[src/rtl/compuertas_param_seq.sv]
// Registered, parametrised gate block: eight bitwise ops over WIDTH-bit operands.
// Direct mode gives one result per beat. Accumulate mode folds a burst into one result.
// Both sides use valid/ready handshakes.

// One bit of the gate datapath: z = f(x, y) for the selected op.
module compuertasLane (
    input  logic       x,
    input  logic       y,
    input  logic [2:0] op,
    output logic       z
);
    // Bitwise op select; NOT and PASS ignore y.
    always_comb begin
        z = 1'b0;
        unique case (op)
            3'd0: z = x & y;
            3'd1: z = x | y;
            3'd2: z = ~x;
            3'd3: z = ~(x & y);
            3'd4: z = ~(x | y);
            3'd5: z = x ^ y;
            3'd6: z = ~(x ^ y);
            3'd7: z = x;
            default: z = 1'b0;
        endcase
    end
endmodule

module compuertas_param_seq #(
    parameter int WIDTH = 8,
    parameter int CNT_W = 8
) (
    input  logic             clk,
    input  logic             rst,
    input  logic             in_valid,
    output logic             in_ready,
    input  logic [WIDTH-1:0] in_a,
    input  logic [WIDTH-1:0] in_b,
    input  logic [2:0]       in_op,
    input  logic             in_acc,
    input  logic             in_first,
    input  logic             in_last,
    output logic             out_valid,
    input  logic             out_ready,
    output logic [WIDTH-1:0] out_data,
    output logic             out_parity,
    output logic [CNT_W-1:0] out_count,
    output logic             abort
);
    typedef enum logic {IDLE, ACCUM} state_t;

    state_t           state, stateNext;
    logic [WIDTH-1:0] acc, accNext;
    logic [CNT_W-1:0] cnt, cntNext;
    logic [WIDTH-1:0] opX, opY, opRes;
    logic [WIDTH-1:0] emitData;
    logic [CNT_W-1:0] emitCount;
    logic             emit, abortNext, accept;

    // The output register is free, or is being drained this cycle.
    assign in_ready = !out_valid || out_ready;
    assign accept   = in_valid && in_ready;

    // One gate datapath is shared by both modes: direct uses (a, b); folding uses (acc, a).
    assign opX = in_acc ? acc  : in_a;
    assign opY = in_acc ? in_a : in_b;

    for (genvar i = 0; i < WIDTH; i++) begin : gLane
        compuertasLane uLane (.x(opX[i]), .y(opY[i]), .op(in_op), .z(opRes[i]));
    end

    // Next-state, accumulator and emit decode for an accepted beat.
    always_comb begin
        stateNext = state;
        accNext   = acc;
        cntNext   = cnt;
        emit      = 1'b0;
        emitData  = '0;
        emitCount = '0;
        abortNext = 1'b0;
        if (accept) begin
            if (!in_acc) begin
                // A direct beat always emits; it kills any open burst.
                emit      = 1'b1;
                emitData  = opRes;
                emitCount = CNT_W'(1);
                abortNext = (state == ACCUM);
                stateNext = IDLE;
            end else if (state == IDLE || in_first) begin
                // Seeding beat. In IDLE every beat seeds, whatever in_first says.
                abortNext = (state == ACCUM);
                accNext   = in_a;
                cntNext   = CNT_W'(1);
                if (in_last) begin
                    emit      = 1'b1;
                    emitData  = in_a;
                    emitCount = CNT_W'(1);
                    stateNext = IDLE;
                end else begin
                    stateNext = ACCUM;
                end
            end else begin
                // Fold into the open burst. The count sticks at all-ones.
                accNext = opRes;
                cntNext = (cnt == '1) ? cnt : cnt + CNT_W'(1);
                if (in_last) begin
                    emit      = 1'b1;
                    emitData  = opRes;
                    emitCount = cntNext;
                    stateNext = IDLE;
                end
            end
        end
    end

    // Burst state and accumulator. Reset drops an open burst without an abort pulse.
    always_ff @(posedge clk) begin
        if (rst) begin
            state <= IDLE;
            acc   <= '0;
            cnt   <= '0;
        end else begin
            state <= stateNext;
            acc   <= accNext;
            cnt   <= cntNext;
        end
    end

    // Output register. It holds while stalled and clears valid once consumed.
    always_ff @(posedge clk) begin
        if (rst) begin
            out_valid  <= 1'b0;
            out_data   <= '0;
            out_parity <= 1'b0;
            out_count  <= '0;
            abort      <= 1'b0;
        end else begin
            abort <= abortNext;
            if (emit) begin
                out_valid  <= 1'b1;
                out_data   <= emitData;
                out_parity <= ^emitData;
                out_count  <= emitCount;
            end else if (out_valid && out_ready) begin
                out_valid <= 1'b0;
            end
        end
    end
endmodule
[config.mk]
export PLATFORM = asap7
export DESIGN_NAME = compuertas_param_seq
export DESIGN_NICKNAME = d
export VERILOG_FILES = /design/src/rtl/compuertas_param_seq.sv
export SDC_FILE = /design/constraint.sdc
export NUM_CORES = 1
export LEC_CHECK = 0
export ABC_AREA = 1
export BUFFER_PORTS_ARGS = -buffer_cell BUFx2_ASAP7_75t_R
export CORE_UTILIZATION = 45
export CORNER = BC
export DETAILED_ROUTE_END_ITERATION = 12
export GPL_ROUTABILITY_DRIVEN = 0
export PLACE_DENSITY = 0.68
export SLEW_MARGIN = 20
export SYNTH_ARGS = -nofsm -noshare
export SYNTH_HDL_FRONTEND = slang
export SYNTH_SLANG_ARGS = --single-unit
[constraint.sdc]
# times in ps, capacitances in fF
create_clock -name clk -period 530 [get_ports clk]
set_clock_uncertainty 20 [all_clocks]
set_input_delay 106 -clock clk [delete_from_list [all_inputs] [get_ports clk]]
set_output_delay 106 -clock clk [all_outputs]
set_load 2 [all_outputs]
==> results of run 1 <==
-- area by class of cell --
type | count | area [um2]
clock buffers | 8 | 1.14
fillers | 630 | 56.0
inverters | 67 | 3.09
multi-input cells | 331 | 36.7
flip-flops and latches | 36 | 10.5
well taps | 78 | 2.27
repair buffers | 47 | 3.51
-- metrics by stage --
stage          setup WS (ps)  cells  area, um2  power (mW)  util [%]
2_1_floorplan            187    452       52.6       0.248         -
3_3_place_gp             111    559       56.1       0.263      49.5
3_5_place_dp             105    559       56.1       0.264      49.5
4_1_cts                  148    567       57.2       0.352      50.5
5_1_grt                  136    567       57.2       0.362      50.5
6_report                 144    567       57.2       0.351      50.5
-- layer usage --
| layer | wire [um] | track usage, % | vias up |
|---|---|---|---|
| M5 | 21 | 1.71 | 0 |
| M2 | 381 | 16.5 | 1946 |
| M3 | 458 | 15.0 | 125 |
| M6 | 0 | 0 | 0 |
| M1 | - | - | 1506 |
| M4 | 58 | 1.65 | 22 |
| M7 | 0 | 0 | - |
-- sequential cells by signal, indices dropped and copies added (netlist names) --
name	count
out_data	8
abort	1
out_count	8
cnt	8
state	1
out_parity	1
out_valid	1
acc	8
-- report_power, final --
part | switching, mW | internal (mW)
clock | 0.0360 | 0.0546
sequential | 0.00570 | 0.113
combinational | 0.0851 | 0.0565
-- synth_stat cells --
master	count	area, um2
AND2x2	17	1.49
AND2x4	1	0.146
AND3x1	6	0.525
AO21x1	15	1.31
AO32x1	7	0.816
AOI21x1	26	3.03
AOI221x1	1	0.204
AOI22x1	1	0.146
BUFx12f	4	1.05
BUFx2	9	0.656
BUFx4f	2	0.233
BUFx6f	3	0.437
DFFHQNx1	36	10.5
INVx1	60	2.62
INVx2	3	0.175
INVx3	4	0.292
NAND2x1	84	7.35
NAND2x2	13	1.90
NAND3x1	14	2.25
NOR2x1	31	2.71
NOR2x2	18	2.62
NOR3x1	7	1.12
OA211x2	16	1.87
OA21x2	10	1.02
OAI21x1	40	4.67
OR2x2	1	0.0875
OR3x1	4	0.350
OR4x1	3	0.306
XNOR2x1	5	0.875
XOR2x1	9	1.57
XOR2x2	2	0.321
-- cell families (layout without fill, tap and decap cells) --
kind of cell    after synthesis  count (layout)  synth area share (%)
xor+xnor                     16              16                  5.26
buf+inv                      85             122                  10.4
flops                        36              36                  19.9
compound gates              116             116                  24.8
simple gates                199             199                  39.6
-- worst max-delay path, delay by kind of cell --
family / cells / cell delay [ps]
simple gates: 5 / 89
compound gates: 4 / 59
xor+xnor: 3 / 55
buf+inv: 2 / 57
-- path summary, 6_finish.rpt --
check | from | to | slack [ps]
worst min-delay path | out_count[0]$_SDFFE_PP0P_ | out_count[0]$_SDFFE_PP0P_ | 23
worst min register to register | out_count[0]$_SDFFE_PP0P_ | out_count[0]$_SDFFE_PP0P_ | 23
worst max register to register | acc[3]$_SDFFE_PP0P_ | out_parity$_SDFFE_PP0P_ | 248
worst max-delay path | in_acc | out_parity$_SDFFE_PP0P_ | 144
==> out/results.tsv, run 1 <==
stage	metric	value	unit
run_status	status	finished, final reports clean	
critical_path	slowest CP cell	BUFx6f	
detailed_routing	detailed-route wire length per cell	1.62	um
detailed_routing	Post-Route WL	919	um
critical_path	Max FO, Critical Path	47	
critical_path	FF-to-FF path depth	13	
die	Site Rows	39	
cts	postcts setup bufs	0	
die	io pins	46	
synthesis	mapped cell area	52.6	um2
global_routing	first-pass GRT wire length	1580	um
sta	Hold Slack	22.8	ps
power	P_leak	36.2	nW
die	die area	164	um2
global_routing	total congestion overflow	0	
detailed_routing	Vias per Instance	6.35	
cts	clk root buf	BUFx4	
layout	Antenna diodes	0	
flow_run	Max-cap violations	0	
critical_path	CP Launch Type	primary input	
sta	max-slew violation count	0	
detailed_routing	via count	3599	
sta	Period Utilization, post-route	72.8	%
cts	H-tree Lvls	2	
cts	Reg clk slew, reported paths	17	ps
sta	RSZ-0062 raised after global routing	no	
global_routing	total track usage	7.22	%
sta	sum of negative setup slack	0	ps
critical_path	CP Data Required Time	540	ps
synthesis	Yosys cell types	31	
cts	Clock Sinks	36	
cts	Clock Latency Late Sink	41	ps
placement	detailed placement HPWL	743	um
global_routing	vias in the first global route	3543	
synthesis	syn nets	478	
cts	CTS Buf Count	5	
synthesis	Synthesis Warnings	1	
synthesis	Post-Syn Instances	452	
die	CORE AREA	113	um2
sta	worst slew pin tran	161	ps
cts	clk buf depth	2	
critical_path	Critical Path Most Common Cell	XOR2x1	
detailed_routing	# DRC	0	
worst_hold_path	Hold Crit Class	reg -> reg	
critical_path	CP Cell Sequence	BUFx2, BUFx6f, NAND2x2, OAI21x1, OR3x1, NAND2x1, NOR2x1, NAND2x1, AOI21x1, OAI21x1, XOR2x1, XOR2x1, XOR2x1, AOI21x1	
die	chip height	12.8	um
sta	min Tclk post-route	386	ps
layout	Area Overhead vs Synth	8.64	%
critical_path	CP endpoint kind	flop	
sta	relative slew slack	49.6	%
synthesis	post-synthesis sequential area ratio	19.9	%
die	width of the die	12.8	um
global_routing	largest net degree at the start of global routing	48	
synthesis	Synth Register Bits	36	
detailed_routing	antenna-violating nets left	0	
detailed_routing	drt pass-1 iters	3	
critical_path	CP arrival	396	ps
layout	share of cells above drive strength 1	28.6	%
sta	f_max	2.59	GHz
cts	post_cts resized	0	
worst_hold_path	Min-Delay Path Depth	1	
sta	Final Hold Violating Endpoints	0	
critical_path	worst setup path category	in -> reg	
cts	CTS tree	done	
power	VDD IR max	5220	uV
synthesis	syn avg cell area	0.116	um2
cts	hold buffer count at CTS	0	
die	initial core utilization	46.5	%
placement	port bufs	45	
layout	commonest non-fill, non-tap cell in the layout	NAND2x1	
layout	most frequent cells in the layout	NAND2x1, INVx1, BUFx2, OAI21x1, DFFHQNx1	
critical_path	slowest stage delay, CP	34	ps
detailed_routing	Detailed Route Iter0 Violations	60	
layout	final net count	514	
power	Power Dens Cells	6130	nW/um2
sta	Final setup viols	0	
No activity file was read; power rests on OpenSTA's default activity.
==> inputs of run 2 (changes only) <==
--- a/config.mk
+++ b/config.mk
@@ -5,13 +5,13 @@
 export SDC_FILE = /design/constraint.sdc
 export NUM_CORES = 1
 export LEC_CHECK = 0
-export ABC_AREA = 1
+export ABC_AREA = 0
 export BUFFER_PORTS_ARGS = -buffer_cell BUFx2_ASAP7_75t_R
 export CORE_UTILIZATION = 45
 export CORNER = BC
 export DETAILED_ROUTE_END_ITERATION = 12
 export GPL_ROUTABILITY_DRIVEN = 0
-export PLACE_DENSITY = 0.68
+export PLACE_DENSITY = 0.71
 export SLEW_MARGIN = 20
 export SYNTH_ARGS = -nofsm -noshare
 export SYNTH_HDL_FRONTEND = slang
==> constraint.sdc (replaced) <==
# times in ps, capacitances in fF
create_clock -name clk -period 350 [get_ports clk]
set_clock_uncertainty 20 [all_clocks]
set_input_delay 70 -clock clk [delete_from_list [all_inputs] [get_ports clk]]
set_output_delay 70 -clock clk [all_outputs]
set_load 2 [all_outputs]
==> out/results.tsv, run 2 <==
stage	metric	value	unit
run_status	status	finished, final reports clean	
placement	detailed placement HPWL	618	um
sta	max-slew violation count	0	
critical_path	CP Launch Type	primary input	
layout	# fillers	513	
global_routing	vias in the first global route	2973	
die	initial core utilization	46.5	%
cts	hold buffer count at CTS	0	
detailed_routing	drt pass-1 iters	4	
layout	final net count	423	
detailed_routing	routed length on M2	349	um
critical_path	CP endpoint kind	flop	
worst_hold_path	Hold Crit Class	reg -> reg	
flow_run	Max-cap violations	0	
sta	Period Utilization, post-route	84.5	%
die	Site Rows	35	
power	Pwr Total	0.385	mW
detailed_routing	detailed-route wire length per cell	1.77	um
detailed_routing	uppermost layer routed	M5	
synthesis	most numerous cell in the Yosys netlist	INVx1	
detailed_routing	Post-Route WL	828	um
global_routing	largest net degree at the start of global routing	29	
cts	post_cts resized	0	
synthesis	Yosys cell types	29	
synthesis	syn nets	387	
sta	f_max	3.38	GHz
die	width of the die	11.7	um
placement	placed cell count	460	
cts	H-tree Lvls	2	
synthesis	Post-synth top cells	INVx1, DFFHQNx1, OA21x2, AND2x2, AND3x1	
synthesis	Primary FF master, synth	DFFHQNx1	
cts	postcts setup bufs	0	
sta	min Tclk post-route	296	ps
layout	Antenna diodes	0	
detailed_routing	via count	3220	
synthesis	Synthesis Warnings	1	
detailed_routing	Detailed Route Iter0 Violations	50	
cts	CTS Buf Count	5	
layout	most frequent cells in the layout	BUFx2, INVx1, OA21x2, DFFHQNx1, AND2x2	
layout	Area Overhead vs Synth	10.8	%
cts	Clock Latency Late Sink	38	ps
critical_path	Max FO, Critical Path	22	
power	VDD IR max	2610	uV
layout	share of cells above drive strength 1	44.2	%
global_routing	first-pass GRT wire length	1360	um
synthesis	syn avg cell area	0.117	um2
synthesis	post-synthesis sequential area ratio	24.9	%
placement	port bufs	45	
sta	sum of negative setup slack	0	ps
cts	clk root buf	BUFx2	
detailed_routing	M3 routed WL	382	um
synthesis	mapped cell area	42.2	um2
sta	Final Hold Violating Endpoints	0	
sta	relative slew slack	57.8	%
critical_path	worst setup path category	in -> reg	
power	Power Dens Cells	8230	nW/um2
die	CORE AREA	90.8	um2
cts	CTS tree	done	
critical_path	CP Data Required Time	359	ps
cts	clk buf depth	2	
power	P_leak	30.9	nW
detailed_routing	Routed M4 length	69	um
sta	worst slew pin tran	135	ps
critical_path	flop2flop setup slack	79	ps
global_routing	total congestion overflow	0	
detailed_routing	antenna-violating nets left	0	
cts	Clock Sinks	36	
synthesis	Yosys top cell by area	DFFHQNx1	
critical_path	CP arrival	304	ps
layout	commonest non-fill, non-tap cell in the layout	BUFx2	
sta	RSZ-0062 raised after global routing	no	
layout	Reg area	10.5	um2
detailed_routing	# DRC	0	
layout	Cell Count, Final, Fillers Out	468	
synthesis	Synth Register Bits	36	
synthesis	asr flop ratio synth	0	%
die	io pins	46	
die	chip height	11.7	um
layout	multi-input logic area	27.9	um2
global_routing	total track usage	7.53	%
detailed_routing	Vias per Instance	6.88	
synthesis	top post-synthesis cells by area	DFFHQNx1, OA21x2, AND2x2	
sta	Final setup viols	0	
cts	Reg clk slew, reported paths	24	ps
synthesis	Post-Syn Instances	361	
layout	fin util	51.5	%
die	die area	136	um2
synthesis	share of the synthesized area in the top cell type	24.9	%
## run 2: cell types whose count changed after synthesis, sizes merged, moves of 11 or more
| cell | before | now |
|---|---|---|
| OR2 | 1 | 12 |
| NOR2 | 49 | 16 |
| NAND3 | 14 | 0 |
| INV | 67 | 39 |
| OA21 | 10 | 36 |
| AND2 | 18 | 32 |
| AND3 | 6 | 26 |
| NAND2 | 97 | 31 |
| XOR2 | 11 | 0 |
| OAI21 | 40 | 2 |
## run 2: cell families (layout without fill, tap and decap cells)
group,Yosys count,after routing,share of synthesized area (%)
AOI/OAI and AO/OA,117,117,31.4
xor gates and xnor gates,10,10,4.04
buffers and inverters,61,98,9.02
DFF,36,36,24.9
and+or+nand+nor,137,137,30.6
## run 2: worst paths after layout
kind | startpoint | end | cells after the start
max | in_acc | out_parity$_SDFFE_PP0P_ | 11
max reg2reg | cnt[0]$_SDFFE_PP0P_ | out_count[2]$_SDFFE_PP0P_ | 7
min reg2reg | out_count[1]$_SDFFE_PP0P_ | out_count[1]$_SDFFE_PP0P_ | 2
min | out_count[1]$_SDFFE_PP0P_ | out_count[1]$_SDFFE_PP0P_ | 2
## run 2: metal layers
layer  track usage (%)  up-vias
M7                   0        -
M5                1.90        0
M4                1.86       21
M1                   -     1309
M3                14.7      156
M6                   0        0
M2                18.1     1734
## run 2: cell type report
class                   count  area share (%)
clock buffers               8            1.34
multi-input cells         264            59.7
repair buffers             51            8.39
inverters                  39            3.80
flip-flops and latches     36            22.5
well taps                  70            4.37
## run 2: metrics by stage
step	instance area (um2)	hold slack, ps	worst slack, ps
after global routing	46.8	26.3	46.0
after global placement	46.1	25.9	13.2
after CTS	46.8	26.2	54.3
final	46.8	26.6	54.2
after detailed placement	46.1	26.1	10.7
after floorplan	42.2	23.9	39.1
## run 2: worst max-delay path, stage by stage
cell and delay (ps):
BUFx2 19, INVx5 23, AND2x2 28, OR3x1 21
OA211x2 25, AO221x1 24, AO32x1 28, XNOR2x1 19
XNOR2x1 18, XNOR2x1 17, AOI21x1 9
## run 2: report_power, final
part / leakage, nW / switching, mW / internal, mW / total, mW
clock: 0.391 / 0.0512 / 0.0334 / 0.0845
sequential: 5.88 / 0.00458 / 0.165 / 0.170
combinational: 24.7 / 0.0685 / 0.0621 / 0.131
==> inputs of run 3 (changes only) <==
==> constraint.sdc (replaced) <==
# times in ps, capacitances in fF
create_clock -name clk -period 240 [get_ports clk]
set_clock_uncertainty 20 [all_clocks]
set_input_delay 48 -clock clk [delete_from_list [all_inputs] [get_ports clk]]
set_output_delay 48 -clock clk [all_outputs]
set_load 2 [all_outputs]
==> out/results.tsv, run 3 (synthesis gave the netlist of run 2 again) <==
stage	metric	value	unit
critical_path	CP Data Required Time	248	ps
sta	f_max	3.84	GHz
global_routing	largest net degree at the start of global routing	22	
critical_path	Max FO, Critical Path	6	
detailed_routing	via count	3383	
detailed_routing	detailed-route wire length per cell	1.73	um
detailed_routing	Vias per Instance	6.65	
cts	hold buffer count at CTS	0	
critical_path	slowest stage delay, CP	29	ps
detailed_routing	# DRC	0	
power	VDD IR max	3410	uV
layout	share of cells above drive strength 1	51.0	%
layout	Cell Count, Final, Fillers Out	509	
layout	# fillers	485	
placement	placed cell count	495	
die	CORE AREA	90.8	um2
sta	Final setup viols	1	
placement	port bufs	45	
critical_path	worst setup path category	in -> reg	
critical_path	CP arrival	268	ps
sta	Hold Slack	5.32	ps
sta	sum of negative setup slack	-20.2	ps
flow_run	Max-cap violations	0	
cts	Clock Sinks	36	
critical_path	slowest CP cell	OA211x2	
sta	Period Utilization, post-route	108	%
die	width of the die	11.7	um
detailed_routing	drt pass-1 iters	4	
cts	clk root buf	BUFx2	
sta	worst slew pin tran	64.8	ps
sta	max-slew violation count	0	
layout	final net count	465	
detailed_routing	Post-Route WL	880	um
critical_path	worst path bufs/invs	2	
layout	most frequent cells in the layout	BUFx2, BUFx3, OA21x2, DFFHQNx1, INVx1	
critical_path	Critical Path Most Common Cell	XNOR2x1	
global_routing	first-pass GRT wire length	1470	um
layout	Area Overhead vs Synth	23.0	%
power	Power Dens Cells	11300	nW/um2
layout	commonest non-fill, non-tap cell in the layout	BUFx2	
global_routing	total congestion overflow	0	
die	chip height	11.7	um
worst_hold_path	Hold Crit Class	in -> reg	
cts	Clock Latency Late Sink	38	ps
cts	Reg clk slew, reported paths	23	ps
run_status	status	finished, violations left	
die	Site Rows	35	
global_routing	vias in the first global route	3218	
cts	clk buf depth	2	
placement	detailed placement HPWL	680	um
placement	Setup WS pre-CTS	-75.1	ps
global_routing	total track usage	8.13	%
sta	RSZ-0062 raised after global routing	yes	
critical_path	CP Launch Type	primary input	
layout	fin util	57.1	%
die	die area	136	um2
run_status	failing checks	setup timing	
detailed_routing	antenna-violating nets left	0	
die	io pins	46	
critical_path	CP endpoint kind	flop	
sta	Final Hold Violating Endpoints	0	
sta	final setup margin	-20.2	ps
die	initial core utilization	46.5	%
cts	CTS tree	done	
sta	min Tclk post-route	260	ps
critical_path	Top Family by Delay on Critical Path	compound AO/OA/AOI/OAI gates	
critical_path	CP Cell Sequence	BUFx12f, BUFx12f, AND2x4, AOI21x1, NOR2x1, OA211x2, OR4x1, AO32x1, XNOR2x1, XNOR2x1, XNOR2x1, AOI21x1	
layout	Antenna diodes	0	
sta	relative slew slack	79.8	%
power	P_leak	36.3	nW
cts	CTS Buf Count	5	
cts	H-tree Lvls	2	
detailed_routing	Detailed Route Iter0 Violations	79	
==> run 3: cell count changes in the layout (fill, tap and decap cells not counted), sizes merged <==
cell,delta
INV,-1
CKINVDC,+1
BUF,+41
==> run 3: final timing paths <==
path | start | end | slack [ps] | cells after the start
setup / recovery | in_acc | out_parity$_SDFFE_PP0P_ | -20 | 12
hold / removal | rst | out_valid$_SDFFE_PP0P_ | 5 | 2
setup reg to reg | acc[1]$_SDFFE_PP0P_ | out_parity$_SDFFE_PP0P_ | -17 | 10
hold reg to reg | out_count[1]$_SDFFE_PP0P_ | out_count[1]$_SDFFE_PP0P_ | 27 | 2
==> run 3: area by class of cell <==
cell class,count,area (um2),share of cell area (%)
timing repair buffer,93,8.54,16.5
multi-input combinational,264,28.1,54.2
sequential,36,10.5,20.3
inverter,39,2.06,3.96
clock buffer,7,0.598,1.15
tap,70,2.04,3.93
==> run 3: where the power goes <==
group	total (mW)	internal (mW)	switching [mW]
Combinational	0.220	0.113	0.107
Clock	0.121	0.0481	0.0727
Sequential	0.247	0.241	0.00642
==> run 3: metal layers <==
layer / track usage [%] / wire (um) / vias to the layer above
M1: - / - / 1389
M2: 19.8 / 350 / 1771
M3: 15.8 / 409 / 198
M4: 1.89 / 97 / 25
M5: 1.93 / 23 / 0
M6: 0 / 0 / 0
M7: 0 / 0 / -
==> run 3: metrics by stage <==
step | cell area [um2] | power [mW]
global route | 51.9 | 0.605
CTS | 51.5 | 0.588
finish | 51.9 | 0.588
global placement | 49.6 | 0.464
floorplan | 42.2 | 0.419
detailed placement | 49.6 | 0.466
==> run 3: what timing repair did <==
action / in CTS / in global routing
setup buffers: 6 / 1
pin swaps: 7 / 2
resized for setup: 11 / 6
hold endpoints to repair: 0 / 0
setup endpoints to repair: 1 / 1
==> run 3: worst register-to-register path, stage delays in order, from the launching register on <==
cell and delay [ps]:
DFFHQNx1 40, INVx2 10, NAND2x2 11, AO21x1 17
OA211x2 28, OR4x1 29, AO32x1 29, XNOR2x1 21
XNOR2x1 19, XNOR2x1 17, AOI21x1 9
